$ cat src/rtl/enc8to3_rr.sv
// Registered 8-to-3 request encoder/arbiter with active-low requests, round-robin
// or fixed-priority search, and a valid/ack handshake on the held grant.
module enc8to3_rr #(
   parameter bit RR_EN = 1'b1
) (
   input  logic       clk,
   input  logic       rst_,
   input  logic       enb_,
   input  logic [7:0] req_,
   input  logic       ack,
   output logic       vld,
   output logic [2:0] sel,
   output logic [7:0] gnt_,
   output logic       multi
);

   typedef enum logic {IDLE, GRANT} state_t;

   state_t     state_q;
   logic [2:0] ptr_q;
   logic       vld_q;
   logic [2:0] sel_q;
   logic [7:0] gnt_q;
   logic       multi_q;

   logic [2:0] scan_ptr_d;
   logic       hit_d;
   logic [2:0] win_d;
   logic [3:0] cnt_d;
   logic       many_d;
   logic       arb_ok_d;

   function automatic logic [7:0] onehot_n(input logic [2:0] idx);
      logic [7:0] v;
      v = 8'hFF;
      v[idx] = 1'b0;
      return v;
   endfunction

   // A grant being acked re-arbitrates from the line after it; idle searches use the stored pointer.
   always_comb begin
      scan_ptr_d = ptr_q;
      if (state_q == GRANT) begin
         scan_ptr_d = RR_EN ? (sel_q + 3'd1) : 3'd0;
      end
   end

   always_comb begin
      hit_d = 1'b0;
      win_d = 3'd0;
      for (int k = 0; k < 8; k++) begin
         if (!hit_d && !req_[scan_ptr_d + 3'(k)]) begin
            hit_d = 1'b1;
            win_d = scan_ptr_d + 3'(k);
         end
      end
   end

   always_comb begin
      cnt_d = 4'd0;
      for (int i = 0; i < 8; i++) begin
         cnt_d = cnt_d + {3'b000, ~req_[i]};
      end
      many_d   = (cnt_d > 4'd1);
      arb_ok_d = !enb_ && hit_d;
   end

   always_ff @(posedge clk or negedge rst_) begin
      if (!rst_) begin
         state_q <= IDLE;
         ptr_q   <= 3'd0;
         vld_q   <= 1'b0;
         sel_q   <= 3'd0;
         gnt_q   <= 8'hFF;
         multi_q <= 1'b0;
      end else if (state_q == IDLE) begin
         if (arb_ok_d) begin
            state_q <= GRANT;
            vld_q   <= 1'b1;
            sel_q   <= win_d;
            gnt_q   <= onehot_n(win_d);
            multi_q <= many_d;
         end
      end else if (ack) begin
         // Without ack the grant is frozen, whatever req_ and enb_ do.
         ptr_q <= scan_ptr_d;
         if (arb_ok_d) begin
            vld_q   <= 1'b1;
            sel_q   <= win_d;
            gnt_q   <= onehot_n(win_d);
            multi_q <= many_d;
         end else begin
            state_q <= IDLE;
            vld_q   <= 1'b0;
            gnt_q   <= 8'hFF;
            multi_q <= 1'b0;
         end
      end
   end

   assign vld   = vld_q;
   assign sel   = sel_q;
   assign gnt_  = gnt_q;
   assign multi = multi_q;

endmodule

$ cat config.mk
export PLATFORM = ihp-sg13g2
export DESIGN_NAME = enc8to3_rr
export DESIGN_NICKNAME = d
export VERILOG_FILES = /design/src/rtl/enc8to3_rr.sv
export SDC_FILE = /design/constraint.sdc
export NUM_CORES = 1
export LEC_CHECK = 0
export ABC_AREA = 1
export BUFFER_PORTS_ARGS = -buffer_cell sg13g2_buf_2
export CAP_MARGIN = 20
export CORE_MARGIN = 35
export CORE_UTILIZATION = 55
export CTS_BUF_LIST = sg13g2_buf_4 sg13g2_buf_8 sg13g2_buf_16
export CTS_CLUSTER_DIAMETER = 100
export DETAILED_ROUTE_END_ITERATION = 6
export PLACE_DENSITY = 0.77
export SYNTH_ARGS = -nofsm -noshare
export SYNTH_HDL_FRONTEND = slang
export SYNTH_SLANG_ARGS = --single-unit
$ cat constraint.sdc
create_clock -name clk -period 5.2 [get_ports clk]
set_clock_uncertainty 0.1 [all_clocks]
set_input_delay 1.56 -clock clk [delete_from_list [all_inputs] [get_ports clk]]
set_output_delay 1.56 -clock clk [all_outputs]
set_load 0.005 [all_outputs]
# After elaboration in Yosys (flattened, before gate mapping)
# Index checks and enable logic that the tools add are counted.
# classes
n_addsub	15
magnitude_cmp	11
eq_ne	1
mux	52
bitwise_logic	9
n_reduce_logical	26
# ops
operator	count
< comparator 3 x 4 -> 1 bit (second input constant)	9
two-way mux 3 bit	12
two-way mux 8 bit	4
two-way mux 1 bit	27
binary-select mux 1 bit (select 3 bit)	8
adder 4 x 1 -> 4 bit	4
logical NOT 1 bit	14
adder 3 bit (second input constant)	4
logical AND 1 bit	9
inverter 1 bit	8
inverter 8 bit	1
adder 3 x 1 -> 3 bit (second input constant)	2
adder 3 x 2 -> 3 bit (second input constant)	2
adder 3 x 1 -> 4 bit	1
greater-than comparator 4 x 1 -> 1 bit (second input constant)	1
AND reduction 2 bit	2
adder 2 x 1 -> 3 bit	1
demux 1 bit (select 3 bit)	1
>= comparator 3 x 1 -> 1 bit (second input constant)	1
adder 1 x 1 -> 2 bit	1
!= test 2 bit (second input constant)	1
nonzero test 2 bit	1
# word_totals
register_bits	17
in_bits	12
output_inout_bits	13
word_cells	120

# Logic depth before layout (Yosys ltp)
# Gate-level depths: netlist of the first run.
# depth
ltp_word	34
depth_mapped	21
mapped_depth_nobuf	21

# Least setup slack after synthesis of the first run
# OpenSTA, ideal clock, no wires.
# synth_timing
kind	input to register
start	in req_[6]
end	reg gnt_q[6] (netlist: gnt_[6])
setup_ns	0.119
t_arrival_ns	2.881
t_required_ns	4.981
setup_slack_ns	2.100
cell_stages	17
path_buffers	0
cell_sequence	inv_1 -> nand2_1 -> o21ai_1 -> nand2_1 -> o21ai_1 -> nand2_1 -> nand2_1 -> a21oi_2 -> nand3_1 -> nor3_2 -> nand3_1 -> nand3_1 -> nand2_2 -> nand2_2 -> nor2_1 -> nand2_1 -> nand2_2
# synth_between
elab_chain_cells	31
word_cells_on_any_way	65
classes_between	order compare: 2; mux: 38; bitwise: 1; reduce/logical: 24
# synth_lines
item	line	text
from (decl)	9	input logic [7:0] req_,
binary-select mux 1 bit (select 3 bit)	52	if (!hit_d && !req_[scan_ptr_d + 3'(k)]) begin
two-way mux 1 bit (not written as such)	52	
logical NOT 1 bit	52	
logical AND 1 bit	52	
two-way mux 1 bit	52	
logical NOT 1 bit	52	
logical AND 1 bit	52	
two-way mux 1 bit	52	
(+15 left out)	--	
< comparator 3 x 4 -> 1 bit (not written as such) or >= comparator 3 x 1 -> 1 bit (tied branches)	36	v[idx] = 1'b0;
logical AND 1 bit (not written as such)	36	
two-way mux 1 bit (not written as such)	36	
demux 1 bit (select 3 bit)	36	
inverter 8 bit (no line)	--	
two-way mux 8 bit	87	if (arb_ok_d) begin
two-way mux 8 bit	84	end else if (ack) begin
two-way mux 8 bit	76	end else if (state_q == IDLE) begin
to (signal assigned)	81	gnt_q <= onehot_n(win_d);
to (signal assigned)	90	gnt_q <= onehot_n(win_d);
to (decl)	23	logic [7:0] gnt_q;
# Parallel ways exist; a longest one is shown, timed or not. The select of a mux whose other input is x is not followed.
# A chain may end at the register's enable or synchronous reset.

# Worst setup path after layout of the first run
# layout_timing
start	in req_[6]
end	reg gnt_q[4] (netlist: gnt_[4])
# Same word-level chain as after synthesis.

==> flow_summary.toml, run 1 <==
[sta]
tns_ns = 0
fmax_ghz = 0.310
layout_setup_ws_ns = 1.97
drv_fanout = 0
post-route-period-util_pct = 62.1
worstMarginPinSlew_ns = 0.275
slew_viol_final = 0
finalSetupViolCount = 0
min_period_ns = 3.23
hold_slack_ns = 0.189
slew_headroom_pct = 89.0
rsz0062_at_grt = "no"
hold_viol = 0

[synth]
syn-mean-instance-area_um2 = 11.2
yosysTopAreaCellShare_pct = 31.5
synth_warnings = 1
synthesis.area_um2 = 2640
synth.distinct_cells = 24
synthCells = 235
seq_area_frac_synth_pct = 31.5
synth_area_leaders = "dfrbpq_1, nand2_1, inv_1"
synth_top_area_cell = "dfrbpq_1"
synth_nets = 247
synth-seq-cells = 17

[cts]
cts_tree = "done"
cts.sinks = 17
ctsHoldBuffers = 0
root_buffer = "buf_4"
clk_pin_slew_ns = 0.04
cts_resized = 0
cts-buffers-inserted = 5
post-cts-setup-buffer-count = 0
htreeDepth = 2
clock_latency_ns = 0.19
clockBufferDepth = 2

[grt]
grt_pass1_wl_um = 8330
antenna_found_initial = 0
grt-ovfl-total = 0
grtUsageTotal_pct = 3.76
grt_pass1_vias = 1469
grt_max_degree = 9

[place]
io_buffers = 24
pre_cts_ws_ns = 1.80
gp_congestion = 0.489
hpwl_um = 4330
placed_area_um2 = 2880

[hold_path]
hp-class = "flip-flop to flip-flop"

[setup_path]
end_kind = "flip-flop"
worstSetupPathType = "input port to flip-flop"
path_common_cell = "nand2_1"
start_kind = "input port"
path_cells = "buf_2 > inv_1 > nand2_1 > o21ai_1 > nand2_1 > o21ai_1 > nand2_1 > nand2_1 > a21oi_2 > nand3_1 > nor3_2 > nand3_1 > nand3_1 > nand2_2 > nand2_2 > nor2_1 > nand2_1 > nand2_1"
critPathRequiredTime_ns = 5.17
cp_slowest_cell = "nor3_2"
slowest_delay_ns = 0.17
arrival_ns = 3.20
crit_fanout = 6

[detailed_routing]
drt-metal2-wl_um = 2610
post_drt_wl_per_cell_um = 19.1
num_vias = 1489
wl_metal3_um = 2460
first_pass_iters = 4
drtAntennaViolNets = 0
totalWireLength_um = 5160
dr.first_iter.drc_count = 51
metal4_length_um = 87
viasPerCell = 5.51
highest_layer = "Metal4"
drc_errors = 0

[floorplanning]
initial_core_util_pct = 59.4
taps = 0
fp.dieArea_um2 = 19400
num_rows = 17
core_area_um2 = 4440
die_height_um = 139
die_x_um = 139
ioPinCount = 25

[cells_and_area]
final_area_um2 = 2960
n_fill_cell = 265
insertedDiodeCount = 0
area_delta_synth_final_pct = 12.3
final_nets = 281
multi_input_area_um2 = 1580
final-seq-area_um2 = 833
drive_gt1_share_pct = 15.6

[outcome]
outcome = "completed"

[flow_run]
cap_violations = 0
-- state kept, by name (all words and copies together) (netlist names) --
signal and count:
state_q 1, gnt_ 8, vld 1, sel 3, ptr_q 3, multi 1
-- Yosys cell counts --
cell type,n
nor2b_1,3
nand2_2,7
nand3_1,14
nor3_1,2
xnor2_1,3
nand2b_1,5
nor3_2,1
xor2_1,3
o21ai_1,18
nor2_1,20
nand3b_1,4
nand2_1,75
mux2_1,2
a21oi_2,1
a21o_1,3
a221oi_1,1
inv_4,3
nor2b_2,1
and2_1,1
dfrbpq_1,17
a21oi_1,13
nand4_1,3
inv_1,33
buf_2,2
-- cells by family (layout without fill, tap and decap cells) --
family	after synthesis	after routing	synth area share (%)
AO/OA/AOI/OAI	36	36	13.2
XOR/XNOR	6	6	3.30
buffers and inverters	38	73	8.73
flip-flops	17	17	31.5
multiplexers	2	2	1.37
AND/OR/NAND/NOR	136	136	41.9
-- per-layer routing --
metal | GRT usage, % | vias to the layer above
Metal4 | 0 | 0
Metal5 | 0 | -
Metal2 | 8.84 | 650
Metal1 | - | 821
Metal3 | 6.42 | 18
-- critical path: cells and delay by family --
family	cells	cell delay, ns
buffers and inverters	2	0.11
AO/OA/AOI/OAI	3	0.28
AND/OR/NAND/NOR	13	1.24
-- area by class of cell --
| cell class | count | share of cell area (%) |
|---|---|---|
| clock inverters | 3 | 0.551 |
| multi-input cells | 180 | 53.2 |
| repair buffers | 29 | 8.57 |
| inverters | 36 | 7.16 |
| flip-flops and latches | 17 | 28.1 |
| clock buffers | 5 | 2.45 |
-- stage by stage --
stage	utilization (%)	instances
floorplan	-	235
global placement	64.7	262
detailed placement	64.7	262
CTS	66.7	270
global route	66.7	270
finish	66.7	270
-- layout by cell type (no fill, tap or decap), drive strengths merged --
cell    synthesis  routed
a21o            3       3
a21oi          14      14
a221oi          1       1
and2            1       1
buf             2      34
dfrbpq         17      17
inv            36      39
mux2            2       2
nand2          82      82
nand2b          5       5
nand3          14      14
nand3b          4       4
nand4           3       3
nor2           20      20
nor2b           4       4
nor3            3       3
o21ai          18      18
xnor2           3       3
xor2            3       3
-- path summary, 6_finish.rpt --
check,start,end,slack (ns),cells after the start
worst max-delay path,req_[6],gnt_[4]$_DFFE_PN1P_,1.97,18
worst min-delay path,ptr_q[2]$_DFFE_PN0P_,ptr_q[2]$_DFFE_PN0P_,0.19,2
worst max register to register,state_q$_DFF_PN0_,gnt_[4]$_DFFE_PN1P_,2.68,21
worst min register to register,ptr_q[2]$_DFFE_PN0P_,ptr_q[2]$_DFFE_PN0P_,0.19,2
max in group asynchronous,rst_,gnt_[4]$_DFFE_PN1P_,3.25,2
min in group asynchronous,rst_,gnt_[7]$_DFFE_PN1P_,1.46,1
Power of run 1 is not shown: default switching activity piles up to over one toggle a cycle in this logic, so the estimate is an artifact.
==> run 2: changes to the inputs <==
- ABC_AREA: 1 -> 0
- PLACE_DENSITY: 0.77 -> 0.74
- clock period: 5.2 -> 3.2 ns (I/O delays scaled with it)
==> run 2 against run 1 <==
Setup slack got worse by 1.6 ns. Synthesized cell count is 27% higher. Clock-buffer cell count unchanged. Via count is 60% higher. First-iteration DRC count rose to 4.2 times the previous value. Non-clock buffer count increased by 24. Utilization fell by 3.7 points. Critical path depth decreased by 6. Cell count increased by 23%. Hold slack got worse by 0.0048 ns. Global-route usage rose by 1.4 points. Final area is 43% higher. Critical path type is now flip-flop to flip-flop.
==> flow_summary.toml, run 2 <==
[setup_path]
start_kind = "flip-flop"
arrival_ns = 2.76
critPathRequiredTime_ns = 3.17
worst-path-buf-inv = 3
crit_fanout = 8
path_cells = "buf_2 > buf_1 > nand2b_1 > buf_1 > nand3_1 > a221oi_1 > o21ai_1 > a221oi_1 > nor3_1 > a22oi_1 > and3_1 > a21o_1"
end_kind = "flip-flop"
worst_path_dominant_cell_family = "compound AO/OA/AOI/OAI gates"
worstSetupPathType = "flip-flop to flip-flop"
cp_slowest_cell = "a221oi_1"
slowest_delay_ns = 0.36

[floorplanning]
die_height_um = 155
taps = 0
die_x_um = 155
core_area_um2 = 6710
ioPinCount = 25
fp.dieArea_um2 = 24000
num_rows = 21
initial_core_util_pct = 59.1

[cts]
post-cts-setup-buffer-count = 0
root_buffer = "buf_4"
cts.sinks = 17
clock_latency_ns = 0.19
clk_pin_slew_ns = 0.04
cts_tree = "done"
clockBufferDepth = 2
cts_resized = 0
htreeDepth = 2
ctsHoldBuffers = 0
cts-buffers-inserted = 5

[grt]
grt_max_degree = 9
grt_pass1_vias = 2331
grt-ovfl-total = 0
grtUsageTotal_pct = 5.18
grt_pass1_wl_um = 14700
antenna_found_initial = 0

[power]
power_switching_w = 0.000782
finalPower_w = 0.00177
power.share.sequential_pct = 23.9
intPower_w = 0.000990
clockPowerShare_pct = 6.3
powerDensity_nw_per_um2 = 419
switching_share_pct = 44.1
combPwrFrac_pct = 69.8
ir_worst_vdd_v = 0.00402
leakagePower_nw = 174

[sta]
tns_ns = 0
slew_viol_final = 0
slew_headroom_pct = 82.1
finalSetupViolCount = 0
rsz0062_at_grt = "no"
fmax_ghz = 0.358
worstMarginPinSlew_ns = 0.450
hold_viol = 0
min_period_ns = 2.79
drv_fanout = 0
post-route-period-util_pct = 87.2

[synth]
synthCells = 298
synth_top_area_cell = "dfrbpq_1"
synth_commonest_cells = "nand2_1, o21ai_1, inv_1, a21oi_1, a221oi_1"
synthesis.area_um2 = 3960
synth_nets = 310
syn-mean-instance-area_um2 = 13.3
synth-seq-cells = 17
synth_warnings = 1
yosysTopAreaCellShare_pct = 21.0
synth_area_leaders = "dfrbpq_1, mux4_1, a221oi_1"
synth.most_common_cell = "nand2_1"
synth.distinct_cells = 34
seq_area_frac_synth_pct = 21.0
ys.flop_type = "dfrbpq_1"

[hold_path]
hp-class = "flip-flop to flip-flop"

[detailed_routing]
viasPerCell = 7.14
dr.first_iter.drc_count = 212
num_vias = 2379
drc_errors = 0
metal4_length_um = 470
totalWireLength_um = 9500
wl_metal3_um = 4510
post_drt_wl_per_cell_um = 28.5
first_pass_iters = 4
drt-metal2-wl_um = 4510
drtAntennaViolNets = 0

[place]
io_buffers = 24
gp_congestion = 0.485
hpwl_um = 7610

[cells_and_area]
insertedDiodeCount = 0
drive_gt1_share_pct = 11.1
final_common_cell = "nand2_1"
final_cell_mix = "nand2_1, buf_1, o21ai_1"
final_nets = 344
area_delta_synth_final_pct = 6.73
largest_reg_flops = 8

[flow_run]
cap_violations = 0

[outcome]
outcome = "completed"
[run 2: cell types whose count changed after synthesis, moves of 12 or more]
cell | previous run | this run
nand2_1 | 75 | 29
a221oi_1 | 1 | 18
and2_1 | 1 | 14
buf_1 | 0 | 13
nor4_1 | 0 | 13
a22oi_1 | 0 | 12
mux4_1 | 0 | 12
[run 2: cell families after synthesis]
logic type             after synthesis  share of synthesized area, %
AO/OA/AOI/OAI                       90                          24.7
XOR/XNOR                             8                          2.93
buffers and inverters               49                          9.52
flip-flops                          17                          21.0
multiplexers                        19                          14.7
AND/OR/NAND/NOR                    115                          27.1
[run 2: power groups by stage]
| stage | Clock [W] | Sequential, W | Combinational [W] |
|---|---|---|---|
| final | 0.000112 | 0.000423 | 0.00124 |
| after global routing | 0.000124 | 0.000430 | 0.00133 |
| after CTS | 0.000115 | 0.000423 | 0.00122 |
| after detailed placement | 0 | 0.000425 | 0.00121 |
| after global placement | 0 | 0.000423 | 0.00120 |
| after floorplan | 0 | 0.000412 | 0.000984 |
[run 2: worst register-to-register path, stage delays in order (launching register included)]
cell      delay, ns
dfrbpq_1       0.25
buf_2          0.16
buf_1          0.17
nand2b_1       0.17
buf_1          0.19
nand3_1        0.17
a221oi_1       0.36
o21ai_1        0.17
a221oi_1       0.25
nor3_1         0.12
a22oi_1        0.28
and3_1         0.19
a21o_1         0.10
[run 2: final timing paths]
check	startpoint	to	slack, ns	cells after the start
max in group asynchronous	rst_	gnt_[3]$_DFFE_PN1P_	1.85	2
min in group asynchronous	rst_	sel[2]$_DFFE_PN0P_	0.86	1
hold / removal	gnt_[0]$_DFFE_PN1P_	gnt_[0]$_DFFE_PN1P_	0.18	2
hold reg to reg	gnt_[0]$_DFFE_PN1P_	gnt_[0]$_DFFE_PN1P_	0.18	2
setup reg to reg	state_q$_DFF_PN0_	gnt_[3]$_DFFE_PN1P_	0.41	12
setup / recovery	state_q$_DFF_PN0_	gnt_[3]$_DFFE_PN1P_	0.41	12
[run 2: area by class of cell]
| type | instances | area [um2] |
|---|---|---|
| clock inverters | 3 | 16.3 |
| flip-flops and latches | 17 | 833 |
| multi-input cells | 232 | 2750 |
| clock buffers | 5 | 72.6 |
| repair buffers | 53 | 430 |
| fillers | 373 | 2470 |
| inverters | 23 | 125 |
[run 2: metal layers]
metal	part of all wire, %	track usage (%)
Metal4	4.9	0
Metal3	47	8.86
Metal5	0.13	0
Metal2	47	12.2
[run 2: through the flow]
step / utilization, % / setup WS, ns / area [um2] / std cells / hold slack [ns]
final: 63.1 / 0.410 / 4230 / 333 / 0.184
after global routing: 63.1 / 0.217 / 4230 / 333 / 0.200
after CTS: 63.1 / 0.488 / 4230 / 333 / 0.189
after detailed placement: 61.8 / 0.405 / 4140 / 325 / 0.177
after global placement: 61.8 / 0.455 / 4140 / 325 / 0.173
after floorplan: - / 0.545 / 3960 / 298 / 0.162
Power figures use the tool's default switching activity.
==> run 3: changes to the inputs <==
--- a/config.mk
+++ b/config.mk
@@ -10,3 +10,3 @@
 export CAP_MARGIN = 20
-export CORE_MARGIN = 35
+export CORE_MARGIN = 22
 export CORE_UTILIZATION = 55
==> constraint.sdc (replaced) <==
create_clock -name clk -period 3.2 [get_ports clk]
set_clock_uncertainty 0.1 [all_clocks]
set_input_delay 0.8 -clock clk [delete_from_list [all_inputs] [get_ports clk]]
set_output_delay 0.8 -clock clk [all_outputs]
set_load 0.005 [all_outputs]
==> run 3 against run 2 <==
Non-clock buffer count rose by 1. Sequential power barely moved. Combinational power barely moved. First-iteration DRC count rose by 24%.
==> flow_summary.toml, run 3 (synthesis results as in run 2) <==
[detailed_routing]
drc_errors = 0
wl_metal3_um = 3890
viasPerCell = 7.47
metal4_length_um = 674
dr.first_iter.drc_count = 263
post_drt_wl_per_cell_um = 26.9
drtAntennaViolNets = 0
num_vias = 2494
first_pass_iters = 5
totalWireLength_um = 8990
drt-metal2-wl_um = 4380

[sta]
layout_setup_ws_ns = 0.519
drv_fanout = 0
tns_ns = 0
slew_viol_final = 0
fmax_ghz = 0.373
min_period_ns = 2.68
post-route-period-util_pct = 83.8
finalSetupViolCount = 0
worstMarginPinSlew_ns = 0.514
slew_headroom_pct = 79.5
hold_slack_ns = 0.184
rsz0062_at_grt = "no"
hold_viol = 0

[power]
ir_worst_vdd_v = 0.00537
powerDensity_nw_per_um2 = 417
finalPower_w = 0.00177
leakagePower_nw = 190

[cells_and_area]
drive_gt1_share_pct = 11.4
final_cell_mix = "nand2_1, buf_1, o21ai_1"
final-seq-area_um2 = 833
insertedDiodeCount = 0
final_nets = 345
n_fill_cell = 404
multi_input_area_um2 = 2750
final_common_cell = "nand2_1"
finalNonFillerCells = 334
largest_reg_flops = 8
area_delta_synth_final_pct = 6.96

[place]
pre_cts_ws_ns = 0.481
gp_congestion = 0.560
io_buffers = 24
hpwl_um = 7240
dp_cells = 326

[floorplanning]
initial_core_util_pct = 56.4
ioPinCount = 25
num_rows = 22
core_area_um2 = 7030
die_height_um = 129
taps = 0
die_x_um = 129
fp.dieArea_um2 = 16600

[cts]
cts_tree = "done"
cts-buffers-inserted = 5
post-cts-setup-buffer-count = 0
htreeDepth = 2
cts_resized = 0
clk_pin_slew_ns = 0.04
cts.sinks = 17
clock_latency_ns = 0.18
ctsHoldBuffers = 0
clockBufferDepth = 2
root_buffer = "buf_4"

[grt]
antenna_found_initial = 0
grt_pass1_wl_um = 14700
grt_max_degree = 9
grt_pass1_vias = 2454
grtUsageTotal_pct = 7.69
grt-ovfl-total = 0

[setup_path]
start_kind = "flip-flop"
arrival_ns = 2.65
startpoint = "sel[0]$_DFFE_PN0P_"
cp_slowest_cell = "a221oi_1"
critPathRequiredTime_ns = 3.17
worstSetupPathType = "flip-flop to flip-flop"
r2r_start = "sel[0]$_DFFE_PN0P_"
path_cells = "xnor2_1 > a21oi_1 > buf_2 > buf_1 > or4_1 > a221oi_1 > buf_1 > a221oi_1 > and3_1 > a21o_1"
crit_fanout = 8
slowest_delay_ns = 0.44
end_kind = "flip-flop"

[outcome]
outcome = "completed"

[hold_path]
hold_path.startpoint = "gnt_[5]$_DFFE_PN1P_"
hp-class = "flip-flop to flip-flop"

[flow_run]
cap_violations = 0
[run 3: cell count changes in the layout (fill, tap and decap cells not counted)]
| cell | change |
|---|---|
| buf_2 | +1 |
[run 3: worst max-delay path: cells and delay by family, from the launching register on]
family,cells,cell delay [ns]
buffers and inverters,3,0.54
DFF,1,0.29
xor gates and xnor gates,1,0.20
and+or+nand+nor,2,0.39
AOI/OAI and AO/OA,4,1.05
[run 3: report_power, final]
group	switching, W	total (W)	internal (W)
combinational	0.000681	0.00123	0.000554
clock	0.0000518	0.000112	0.0000602
sequential	0.0000423	0.000423	0.000381
total	0.000775	0.00177	0.000994
[run 3: layout make-up]
type | instances | share of cell area [%]
flip-flops and latches | 17 | 19.6
multi-input cells | 232 | 65.0
inverters | 23 | 2.95
clock buffers | 5 | 1.71
repair buffers | 54 | 10.4
clock inverters | 3 | 0.385
[run 3: metal layers]
metal	track usage [%]	vias to the layer above	share of wire [%]
Metal1	-	1205	-
Metal2	19.5	1125	49
Metal3	11.9	154	43
Metal4	0.380	10	7.5
Metal5	0	-	0.59
[run 3: through the flow]
step,utilization [%],area (um2)
floorplan,-,3960
global placement,59.1,4150
CTS,60.4,4240
finish,60.4,4240
global route,60.4,4240
detailed placement,59.1,4150
[run 3: final timing paths]
kind                                             end  slack, ns  cells after the start
worst max-delay path             gnt_[3]$_DFFE_PN1P_       0.52                     10
worst min-delay path             gnt_[5]$_DFFE_PN1P_       0.18                      2
worst max register to register   gnt_[3]$_DFFE_PN1P_       0.52                     10
worst min register to register   gnt_[5]$_DFFE_PN1P_       0.18                      2
max in group asynchronous       ptr_q[1]$_DFFE_PN0P_       1.79                      3
min in group asynchronous        gnt_[0]$_DFFE_PN1P_       0.73                      1
